### config.mk
export PLATFORM = ihp-sg13g2
export DESIGN_NAME = alu_result_psr
export DESIGN_NICKNAME = d
export VERILOG_FILES = /design/src/rtl/alu_result_psr.sv
export SDC_FILE = /design/constraint.sdc
export NUM_CORES = 1
export LEC_CHECK = 0
export ABC_AREA = 1
export ABC_CLOCK_PERIOD_IN_PS = 1100
export BUFFER_PORTS_ARGS = -buffer_cell sg13g2_buf_1
export CAP_MARGIN = 20
export CORE_ASPECT_RATIO = 1.25
export CORE_MARGIN = 25
export CORE_UTILIZATION = 53
export CTS_CLUSTER_DIAMETER = 30
export DETAILED_ROUTE_END_ITERATION = 6
export PLACE_DENSITY = 0.88
export SETUP_SLACK_MARGIN = 0.02
export SLEW_MARGIN = 10
export SYNTH_ARGS = -nofsm -noshare
export SYNTH_HDL_FRONTEND = slang
export SYNTH_SLANG_ARGS = --single-unit
### constraint.sdc
create_clock -name clk -period 1.1 [get_ports clk]
set_clock_uncertainty 0.05 [all_clocks]
set_input_delay 0.22 -clock clk [delete_from_list [all_inputs] [get_ports clk]]
set_output_delay 0.22 -clock clk [all_outputs]
set_load 0.01 [all_outputs]
### src/rtl/alu_result_psr.sv
// ---------------------------------------------------------------------------
// alu_result_psr
//
// Execute/writeback stage that sits directly after the combinational ALU.
// Each accepted op has its result {alu_s, wb_en, wb_dest} placed in a 2-entry
// FIFO that feeds register-file writeback. The same op can update the
// processor status register (PSR) flags {C,L,F,Z,N}. The PSR carry bit is
// returned to the ALU as its carry-in for the add-with-carry family.
//
// Ports
//   clk, rst_n             rising-edge clock, asynchronous active-low reset
//   in_valid / in_ready    upstream handshake; in_ready = queue not full
//   alu_s, alu_flags       ALU sum and CLFZN flag vector
//   flag_we                per-flag PSR update mask for the incoming op
//   wb_en, wb_dest         writeback enable and destination register index
//   flush                  drop all queued results and the incoming op
//   psr_load, psr_wdata    software write of the whole PSR (beats ALU flags)
//   out_valid / out_ready  downstream handshake for the queue head
//   out_data, out_wb_en,
//   out_dest               queue head contents
//   psr_flags, carry_out   current PSR and its carry bit
// ---------------------------------------------------------------------------
module alu_result_psr #(
    parameter int DATA_W  = 16,
    parameter int FLAG_W  = 5,
    parameter int RADDR_W = 4
) (
    input  logic               clk,
    input  logic               rst_n,
    input  logic               in_valid,
    output logic               in_ready,
    input  logic [DATA_W-1:0]  alu_s,
    input  logic [FLAG_W-1:0]  alu_flags,
    input  logic [FLAG_W-1:0]  flag_we,
    input  logic               wb_en,
    input  logic [RADDR_W-1:0] wb_dest,
    input  logic               flush,
    input  logic               psr_load,
    input  logic [FLAG_W-1:0]  psr_wdata,
    output logic               out_valid,
    input  logic               out_ready,
    output logic [DATA_W-1:0]  out_data,
    output logic               out_wb_en,
    output logic [RADDR_W-1:0] out_dest,
    output logic [FLAG_W-1:0]  psr_flags,
    output logic               carry_out
);

    // Queue storage: two entries addressed by 1-bit circular pointers.
    logic [DATA_W-1:0]  data_r  [2];
    logic               wb_en_r [2];
    logic [RADDR_W-1:0] dest_r  [2];
    logic               rd_ptr_r;
    logic               wr_ptr_r;
    logic [1:0]         count_r;
    logic [FLAG_W-1:0]  psr_r;

    logic               accept_s;
    logic               pop_s;
    logic [FLAG_W-1:0]  psr_next_s;

    // Fullness is derived from count alone, so a full queue never takes a
    // new op in the same cycle the head drains.
    assign in_ready  = (count_r != 2'd2);
    assign out_valid = (count_r != 2'd0);

    // The head fields come straight from storage registers.
    assign out_data  = data_r[rd_ptr_r];
    assign out_wb_en = wb_en_r[rd_ptr_r];
    assign out_dest  = dest_r[rd_ptr_r];

    assign psr_flags = psr_r;
    assign carry_out = psr_r[FLAG_W-1];

    // Handshake qualification; flush suppresses both directions.
    always_comb begin
        accept_s = 1'b0;
        pop_s    = 1'b0;
        if (flush) begin
            accept_s = 1'b0;
            pop_s    = 1'b0;
        end else begin
            accept_s = in_valid & in_ready;
            pop_s    = out_valid & out_ready;
        end
    end

    // Next PSR: software load wins outright, otherwise an accepted op
    // replaces only the flags it enables.
    always_comb begin
        psr_next_s = psr_r;
        if (psr_load) begin
            psr_next_s = psr_wdata;
        end else if (accept_s) begin
            psr_next_s = (psr_r & ~flag_we) | (alu_flags & flag_we);
        end else begin
            psr_next_s = psr_r;
        end
    end

    // Result queue: entry writes, pointer movement and occupancy count.
    always_ff @(posedge clk or negedge rst_n) begin
        if (!rst_n) begin
            data_r[0]  <= {DATA_W{1'b0}};
            data_r[1]  <= {DATA_W{1'b0}};
            wb_en_r[0] <= 1'b0;
            wb_en_r[1] <= 1'b0;
            dest_r[0]  <= {RADDR_W{1'b0}};
            dest_r[1]  <= {RADDR_W{1'b0}};
            rd_ptr_r   <= 1'b0;
            wr_ptr_r   <= 1'b0;
            count_r    <= 2'd0;
        end else if (flush) begin
            // Entries keep stale contents; only occupancy and pointers clear.
            rd_ptr_r <= 1'b0;
            wr_ptr_r <= 1'b0;
            count_r  <= 2'd0;
        end else begin
            if (accept_s) begin
                data_r[wr_ptr_r]  <= alu_s;
                wb_en_r[wr_ptr_r] <= wb_en;
                dest_r[wr_ptr_r]  <= wb_dest;
                wr_ptr_r          <= ~wr_ptr_r;
            end
            if (pop_s) begin
                rd_ptr_r <= ~rd_ptr_r;
            end
            case ({accept_s, pop_s})
                2'b10:   count_r <= count_r + 2'd1;
                2'b01:   count_r <= count_r - 2'd1;
                default: count_r <= count_r;
            endcase
        end
    end

    // PSR register; its carry bit feeds back to the ALU one cycle later.
    always_ff @(posedge clk or negedge rst_n) begin
        if (!rst_n) begin
            psr_r <= {FLAG_W{1'b0}};
        end else begin
            psr_r <= psr_next_s;
        end
    end

endmodule
== Word level (Yosys, flattened, before mapping) ==
Cells that the tools add are included.
Word-level totals
  flip-flop bits (word level): 51
  input bits: 42
  output and inout port bits: 29
  word-level logic and storage cells: 64
Operators by class
  $add $sub $neg: 2
  eq/ne operators: 3
  mux-type cells: 28
  bitwise gates (word level): 11
  $lt $le $gt $ge: 3
  reductions and logical operators: 7
Operator list (number)
  $mux W16: 4
  $bwmux W32: 1
  $demux W16 S1: 1
  $mux W4: 4
  $and A5 B5 Y5: 2
  $mux W1: 10
  $mux W5: 2
  $bwmux W8: 1
  $reduce_bool A2 Y1: 4
  $not A5 Y5: 1
  $or A5 B5 Y5: 1
  $demux W4 S1: 1
  $ge A2 B2 Y1 const B: 2
  $not A1 Y2: 2
  $pmux W2 S2: 1
  $not A1 Y1: 3
  $reduce_bool A3 Y1: 1
  $add A2 B1 Y2 const B: 1
  $and A1 B1 Y1: 2
  $bwmux W2: 1
  $eq A2 B1 Y1 const B: 1
  $eq A2 B2 Y1 const B: 1
  $lt A2 B1 Y1 const B: 1
  $mux W2: 1
  5 further kinds: 5

== Logic depth before layout (Yosys ltp) ==
Gate-level depths: netlist of the first run.
  depth after elaboration: 6
  depth in mapped cells: 9

== Worst setup path after synthesis of the first run ==
Ideal clock, no wire load.
  path type: register -> register
  start: register count_r[0]
  end: register data_r[18] (netlist name)
  arrival: 0.800 ns
  buffers on the path: 2
  period minus slack after synthesis: 0.972 ns
  path slack: 0.128 ns
  library setup time: 0.122 ns
  stages on the path, launching flop included: 10
  path through: dfrbpq_1 inv_2 nand2_2 nand2_2 nor2_2 nand2b_2 buf_4 buf_4 nand2_1 o21ai_1
On the way
  word-level cells in the longest chain between the ends: 4
Ends and longest elaborated chain
  start: declaration: RTL line 55  | logic [1:0] count_r;
  start signal: assignment: RTL line 129  | 2'b10: count_r <= count_r + 2'd1;
  start signal: assignment: RTL line 130  | 2'b01: count_r <= count_r - 2'd1;
  start signal: assignment: RTL line 131  | default: count_r <= count_r;
  $ne A2 B2 Y1: RTL line 64  | assign in_ready = (count_r != 2'd2);
  net in_ready: RTL line 31  | output logic in_ready,
  $and A1 B1 Y1: RTL line 83  | accept_s = in_valid & in_ready;
  $mux W1: RTL line 79  | if (flush) begin
  $reduce_and A2 Y1 (no line)
  end signal: indexed assignment: RTL line 120  | data_r[wr_ptr_r] <= alu_s;
  end: declaration: RTL line 50  | logic [DATA_W-1:0] data_r [2];
The timed path passes the listed nets, and every way through them passes these cells.
A chain may end at the register's enable or synchronous reset.

== Final worst setup path of the first run ==
  start: register rd_ptr_r
  end: output out_data[10]
On the way
  word-level cells in the longest chain between the ends: 4
Ends and longest elaborated chain
  start: declaration: RTL line 53  | logic rd_ptr_r;
  start signal: assignment: RTL line 126  | rd_ptr_r <= ~rd_ptr_r;
  $not A1 Y2 (implied by the code): RTL line 68  | assign out_data = data_r[rd_ptr_r];
  $mux W16 (implied by the code) (3 in a row): RTL line 68
  end: declaration: RTL line 42  | output logic [DATA_W-1:0] out_data,
Every way passes these cells. The select of a mux whose other input is x is not followed.

==> reports/results.ini, run 1 <==
[route]
wl_per_cell_um=23.9
dr_wl_metal4_um=270
drtIter0Drc=130
final_antenna_net_count=0
drcViolationCount=0
wl_mm=9.15
vias=2167
drt_first_pass_iters=4
wl_metal2_mm=5.56
viasPerCell=5.67
highest_layer=Metal4
dr_wl_metal3_mm=3.32

[yosys]
syn_nets=305
synth_seq_cells=51
synth.avg_cell_area_um2=17.0
yosys.area_share.simple=0.162
ys_types=18
netlist_area_um2=4460
yosysWarningCount=1
syn_inst=263
synth_xor_area_frac=0.00326
synth_compound_area_frac=0.106
ys_seq_area_frac=0.560
synthMuxAreaShare=0.0855
synth_comb_area_leader=simple AND/OR/NAND/NOR gates

[floorplanning]
die_x_um=132
dieHeight_um=153
n_tap_cell=0
ios=71
core_area_um2=7970
dieArea_um2=20100
fp-row-count=26
start_util=0.559

[cells_and_area]
post-route-util=0.703
antennaDiodeCount=0
drive_above_1_share=0.162
nets=421
syn_to_final_growth_pct=25.8
final_cell_mix=buf_1 (77), nand2_1 (72), o21ai_1 (49), dfrbpq_1 (48), inv_1 (35)
final-instance-count-excl-fill=382
final_common_cell=buf_1

[sta]
hold_violations=0
slew_headroom=0.910
maxSlewViolCount=0
finalHoldWorstSlack_ns=0.111
rsz0062_at_grt=true
timing.final.crit_share=1.00
fin_setup_tns_ns=-0.00227
fanout_violations=0
max_freq_mhz=907
tightest_slew_ns=0.225
setup_slack_ns=-0.00227
period_needed_ns=1.10
setup_viol=1

[clock_network]
cts_buffers=9
htreeDepth=3
hold_buffers=0
clkTransAtPathRegs_ns=0.05
clock_latency_ns=0.24
clock-root-buffer=buf_4
cts_tree=built
clock-sinks=51
clockBufferDepth=2

[place]
hpwl_mm=6.93
gp_congestion=0.511
place_inst=353
io_buffers=70

[global_route]
grt_pass1_wl_mm=13.3
grt_pass1_vias=2026
antenna_found_initial=0
grt_overflow=0
grt_usage=0.0598
grt_max_degree=9

[run_status]
violations=setup timing
status=complete, but fails checks

[worst_hold_path]
hold_path.startpoint=alu_s[9]
hp-class=input pin to register

[worst_setup_path]
start_kind=register
critPathRequiredTime_ns=0.83
worstPathMaxFanout=8
critPathKind=register to primary output
arrival_ns=0.83
crit_start=rd_ptr_r$_DFFE_PN0P_
end_kind=primary output
r2r-start=count_r[0]$_DFFE_PN0P_

[job]
drv_cap=0

[pwr]
power_density_nw_per_um2=997
p_leak_nw=182
design_power_total_w=0.00559
ir_drop_v=0.00833

[where the power goes]
group | switching, W | internal, W
combinational | 0.000631 | 0.000696
sequential | 0.000219 | 0.00333
clock | 0.000402 | 0.000315
[cells by family after synthesis]
logic type      Yosys count
compound gates           52
simple gates             92
flops                    51
buf+inv                  46
xor+xnor                  1
mux                      21
[metal layers]
metal   up-vias  GRT usage
Metal1     1124          -
Metal2      999      0.174
Metal3       44     0.0761
Metal4        0          0
Metal5        -          0
[worst paths after layout]
check | to | slack [ns] | cells past startpoint
max | out_data[10] | -0.002 | 3
min | data_r[9]$_DFFE_PN0P_ | 0.11 | 3
max reg2reg | data_r[4]$_DFFE_PN0P_ | 0.04 | 8
min reg2reg | data_r[5]$_DFFE_PN0P_ | 0.24 | 2
max in group asynchronous | data_r[8]$_DFFE_PN0P_ | 0.49 | 3
min in group asynchronous | dest_r[5]$_DFFE_PN0P_ | 0.22 | 2
[synth_stat cells]
master	count	share of area
a21oi_1	3	0.0061
buf_1	6	0.0098
buf_4	6	0.020
buf_8	3	0.016
dfrbpq_1	51	0.56
inv_1	30	0.037
inv_2	1	0.0016
mux2_1	21	0.085
nand2_1	72	0.12
nand2_2	3	0.0073
nand2b_2	1	0.0033
nand3_1	10	0.020
nand4_1	3	0.0073
nor2_1	1	0.0016
nor2_2	1	0.0024
nor2b_1	1	0.0020
o21ai_1	49	0.10
xor2_1	1	0.0033
[worst max-delay path: stages, from the launching register on]
cell and delay, ns:
dfrbpq_2 0.23, buf_8 0.10, mux2_1 0.17, buf_2 0.10
[layout make-up]
type | instances | area (um^2)
Sequential cell | 51 | 2500
Fill cell | 379 | 2370
Multi-Input combinational cell | 166 | 1590
Timing Repair Buffer | 120 | 1180
Inverter | 31 | 174
Clock buffer | 9 | 131
Clock inverter | 5 | 27.2
[through the flow]
step / setup WS, ns / cell area, um^2
floorplan: 0.128 / 4460
global placement: 0.0698 / 5060
detailed placement: 0.00153 / 5060
CTS: -0.0134 / 5320
global route: -0.0491 / 5610
finish: -0.00227 / 5610
[registers in the layout, indices dropped and copies added, names as in the netlist]
signal     count
wr_ptr_r       1
count_r        2
rd_ptr_r       1
dest_r         8
psr_flags      5
data_r        32
wb_en_r        2
[repair_timing]
action	in CTS	in global routing
pin swaps	0	7
setup endpoints to repair	25	66
hold endpoints to repair	0	0
setup buffers	2	13
gates resized for setup	30	27
(Power assumes the default switching activity.)
==> run 2: changes to the inputs <==
--- a/config.mk
+++ b/config.mk
@@ -15,6 +15,7 @@
 export CTS_CLUSTER_DIAMETER = 30
 export DETAILED_ROUTE_END_ITERATION = 6
 export PLACE_DENSITY = 0.88
+export RECOVER_POWER = 25
 export SETUP_SLACK_MARGIN = 0.02
 export SLEW_MARGIN = 10
 export SYNTH_ARGS = -nofsm -noshare
==> reports/results.ini, run 2 (synthesis gave the netlist of run 1 again) <==
[sta]
hold_violations=0
fanout_violations=0
setup_slack_ns=-0.00227
maxSlewViolCount=0
slew_headroom=0.910
finalHoldWorstSlack_ns=0.111
rsz0062_at_grt=true
tightest_slew_ns=0.225
max_freq_mhz=907
period_needed_ns=1.10
timing.final.crit_share=1.00
setup_viol=1

[floorplanning]
n_tap_cell=0
ios=71
die_x_um=132
start_util=0.559
core_area_um2=7970
fp-row-count=26
dieHeight_um=153
dieArea_um2=20100

[global_route]
metal2_usage=0.174
grt_usage=0.0598
antenna_found_initial=0
use_metal3=0.0761
grtUsagemetal4=0
grt_max_degree=9
grt_pass1_vias=2026
grt_pass1_wl_mm=13.3
grt_overflow=0
busiest_layer=Metal2

[clock_network]
clock-root-buffer=buf_4
clockBufferDepth=2
clkTransAtPathRegs_ns=0.05
clock-sinks=51
clock_latency_ns=0.24
cts_tree=built
htreeDepth=3
cts_buffers=9

[place]
io_buffers=70
dpl_worst_slack_ns=0.00153
hpwl_mm=6.93
post_dp_cell_area_um2=5060
gp_congestion=0.511

[cells_and_area]
nets=421
fillers=381
syn_to_final_growth_pct=25.6
fin_area_um2=5600
multi_input_area_um2=1590
largest_register_ffs=32
drive_above_1_share=0.157
final_common_cell=buf_1
final_cell_mix=buf_1 (79), nand2_1 (72), o21ai_1 (49), dfrbpq_1 (48), inv_1 (35)
antennaDiodeCount=0
register_area_um2=2500
post-route-util=0.702
top_register=data_r

[pwr]
combPwrFrac=0.237
design_power_total_w=0.00559
power_density_nw_per_um2=998
seq_power_share=0.635
p_switching_w=0.00125
clkPwrFrac=0.128
p_leak_nw=182
switching_share=0.224
intPower_w=0.00434
ir_drop_v=0.00833

[route]
wl_mm=9.14
drt_first_pass_iters=4
drtIter0Drc=134
drcViolationCount=0
wl_per_cell_um=23.9
final_antenna_net_count=0
vias=2165
viasPerCell=5.67

[run_status]
violations=setup timing
status=complete, but fails checks

[worst_setup_path]
r2r-start=count_r[0]$_DFFE_PN0P_
start_kind=register
r2r-end=data_r[4]$_DFFE_PN0P_
critPathKind=register to primary output
r2r_setup_slack_ns=0.05
worstRegToRegCells=8
end_kind=primary output
critPathRequiredTime_ns=0.83
arrival_ns=0.83
worstPathMaxFanout=8

[worst_hold_path]
hold_path.startpoint=alu_s[9]
hp-class=input pin to register
hold_end=data_r[9]$_DFFE_PN0P_
hold_depth=3

[job]
drv_cap=0

==> run 2: changes by cell type in the layout (fill, tap and decap cells not counted) <==
cell	change
buf_1	+2
buf_2	-1
buf_4	-1
==> run 2: how the worst max path moves through the flow <==
stage | startpoint | endpoint | slack (ns) | cells past startpoint
2_1_floorplan | count_r[0]$_DFFE_PN0P_ | data_r[18]$_DFFE_PN0P_ | 0.13 | 9
4_1_cts | rd_ptr_r$_DFFE_PN0P_ | out_data[10] | -0.01 | 3
3_5_place_dp | in_valid | data_r[30]$_DFFE_PN0P_ | 0.002 | 6
3_3_place_gp | in_valid | data_r[19]$_DFFE_PN0P_ | 0.07 | 6
5_1_grt | rd_ptr_r$_DFFE_PN0P_ | out_data[11] | -0.05 | 3
6_report | rd_ptr_r$_DFFE_PN0P_ | out_data[10] | -0.002 | 3
==> run 2: critical path: stages, from the launching register on <==
cell and delay [ns]:
dfrbpq_2 0.23, buf_8 0.10, mux2_1 0.17, buf_2 0.10
==> run 2: stage by stage <==
stage | std cells | setup TNS [ns]
4_1_cts | 369 | -0.0377
3_5_place_dp | 353 | 0
3_3_place_gp | 353 | 0
6_report | 382 | -0.00227
2_1_floorplan | 263 | 0
5_1_grt | 382 | -0.972
==> run 2: what timing repair did <==
item,4_1_cts,5_1_grt
setup buffers,2,13
cloned,0,0
hold buffers,0,0
pin swaps,0,7
resized for setup,30,27
endpoints found under the setup margin,25,66
==> run 2: layout make-up <==
cell class,instances,area share
clock buffer,9,0.0233
clock inverter,5,0.00486
inverter,31,0.0311
multi-input combinational,166,0.284
sequential,51,0.447
timing repair buffer,120,0.209
==> run 2: layer usage <==
metal / vias up / wire, um
Metal3: 47 / 3320
Metal4: 0 / 271
Metal2: 993 / 5550
Metal1: 1125 / -
Metal5: - / 0
==> run 2: power by group through the flow <==
stage	Clock [W]	Sequential, W	Combinational (W)
final	0.000717	0.00355	0.00132
after global routing	0.000793	0.00359	0.00147
after CTS	0.000723	0.00354	0.00124
after detailed placement	0	0.00356	0.00114
after global placement	0	0.00355	0.00109
after floorplan	0	0.00351	0.000760
==> run 3: changes to the inputs <==
--- a/config.mk
+++ b/config.mk
@@ -14,9 +14,10 @@
 export CORE_UTILIZATION = 53
 export CTS_CLUSTER_DIAMETER = 30
 export DETAILED_ROUTE_END_ITERATION = 6
+export MAX_ROUTING_LAYER = Metal4
 export PLACE_DENSITY = 0.88
-export RECOVER_POWER = 25
 export SETUP_SLACK_MARGIN = 0.02
+export SKIP_LAST_GASP = 1
 export SLEW_MARGIN = 10
 export SYNTH_ARGS = -nofsm -noshare
 export SYNTH_HDL_FRONTEND = slang
==> reports/results.ini, run 3 (synthesis gave the netlist of run 1 again) <==
[place]
gp_congestion=0.633
hpwl_mm=6.93
io_buffers=70

[cells_and_area]
final_common_cell=buf_1
post-route-util=0.695
multi_input_area_um2=1590
register_area_um2=2500
top_register=data_r
syn_to_final_growth_pct=24.3
fillers=389
largest_register_ffs=32
nets=422
antennaDiodeCount=0
final_cell_mix=buf_1 (78), nand2_1 (72), o21ai_1 (49), dfrbpq_1 (48), inv_1 (35)
drive_above_1_share=0.162

[pwr]
intPower_w=0.00433
seq_power_share=0.638
power_density_nw_per_um2=1000
combPwrFrac=0.234
ir_drop_v=0.00745
design_power_total_w=0.00555
p_switching_w=0.00122
clkPwrFrac=0.127
p_leak_nw=184
switching_share=0.220

[clock_network]
cts_buffers=9
clock-sinks=51
hold_buffers=0
clkTransAtPathRegs_ns=0.05
htreeDepth=3
clock-root-buffer=buf_4
clockBufferDepth=2
clock_latency_ns=0.24
cts_tree=built

[route]
vias=2110
drt_first_pass_iters=4
wl_mm=8.89
final_antenna_net_count=0
wl_per_cell_um=23.2
drcViolationCount=0
viasPerCell=5.51
drtIter0Drc=130

[global_route]
grt_max_degree=9
grt_pass1_wl_mm=13.3
antenna_found_initial=0
grt_usage=0.0828
grt_overflow=0
grt_pass1_vias=2036

[sta]
hold_violations=0
period_needed_ns=1.09
slew_headroom=0.913
fanout_violations=0
rsz0062_at_grt=true
setup_viol=0
timing.final.crit_share=0.995
maxSlewViolCount=0
tightest_slew_ns=0.219
max_freq_mhz=914

[worst_setup_path]
worstPathMaxFanout=8
critPathKind=register to primary output
critical-path-slowest-cell=dfrbpq_2
path_cells=buf_8 > mux2_1 > buf_2
end_kind=primary output
arrival_ns=0.82
critPathRequiredTime_ns=0.83
cpPeakStageDelay_ns=0.23
start_kind=register

[floorplanning]
start_util=0.559
dieArea_um2=20100
fp-row-count=26
ios=71
die_x_um=132
n_tap_cell=0
core_area_um2=7970
dieHeight_um=153

[run_status]
status=completed

[job]
drv_cap=0

[worst_hold_path]
hp-class=input pin to register

==> run 3: per-layer routing <==
| metal | vias to the layer above | wire length [um] | track usage | share of wire |
|---|---|---|---|---|
| Metal5 | - | 0 | - | 0 |
| Metal1 | 1126 | - | - | - |
| Metal3 | 33 | 3270 | 0.0747 | 0.37 |
| Metal2 | 951 | 5370 | 0.176 | 0.60 |
| Metal4 | 0 | 255 | 0 | 0.029 |
==> run 3: power groups by stage <==
stage | Clock, W | Combinational [W] | Sequential [W]
2_1_floorplan | 0 | 0.000760 | 0.00351
3_3_place_gp | 0 | 0.00109 | 0.00355
3_5_place_dp | 0 | 0.00114 | 0.00356
4_1_cts | 0.000723 | 0.00124 | 0.00354
5_1_grt | 0.000789 | 0.00145 | 0.00358
6_report | 0.000706 | 0.00130 | 0.00354
==> run 3: final timing paths <==
| kind | cells past startpoint | end | slack [ns] | start |
|---|---|---|---|---|
| worst max-delay path | 3 | out_data[10] | 0.005 | rd_ptr_r$_DFFE_PN0P_ |
| worst min-delay path | 3 | data_r[0]$_DFFE_PN0P_ | 0.11 | alu_s[0] |
| worst max register to register | 8 | data_r[2]$_DFFE_PN0P_ | 0.06 | count_r[0]$_DFFE_PN0P_ |
| worst min register to register | 2 | data_r[11]$_DFFE_PN0P_ | 0.24 | data_r[11]$_DFFE_PN0P_ |
| max in group asynchronous | 3 | data_r[24]$_DFFE_PN0P_ | 0.50 | rst_n |
| min in group asynchronous | 2 | dest_r[5]$_DFFE_PN0P_ | 0.22 | rst_n |
==> run 3: cell type report <==
type | instances | area share
Inverter | 31 | 0.0314
Clock buffer | 9 | 0.0236
Timing Repair Buffer | 121 | 0.201
Multi-Input combinational cell | 166 | 0.287
Clock inverter | 5 | 0.00491
Sequential cell | 51 | 0.452
==> run 3: what timing repair did <==
action                     4_1_cts  5_1_grt
setup buffers                    2       14
setup endpoints to repair       25       66
gates resized for setup         29       24
pin swaps                        0        7
==> run 3: critical path, delay by kind of cell (launching register included) <==
| kind | cells | cell delay, ns |
|---|---|---|
| buffers and inverters | 2 | 0.19 |
| flip-flops | 1 | 0.23 |
| multiplexers | 1 | 0.16 |
==> run 3: metrics by stage <==
step	area [um^2]	setup WS (ns)	std cells	hold slack, ns	setup TNS (ns)
floorplan	4460	0.128	263	0.216	0
global placement	5060	0.0698	353	0.226	0
detailed placement	5060	0.00153	353	0.231	0
CTS	5310	-0.0134	369	0.106	-0.0397
global route	5540	-0.0462	383	0.0995	-0.784
finish	5540	0.00542	383	0.111	0
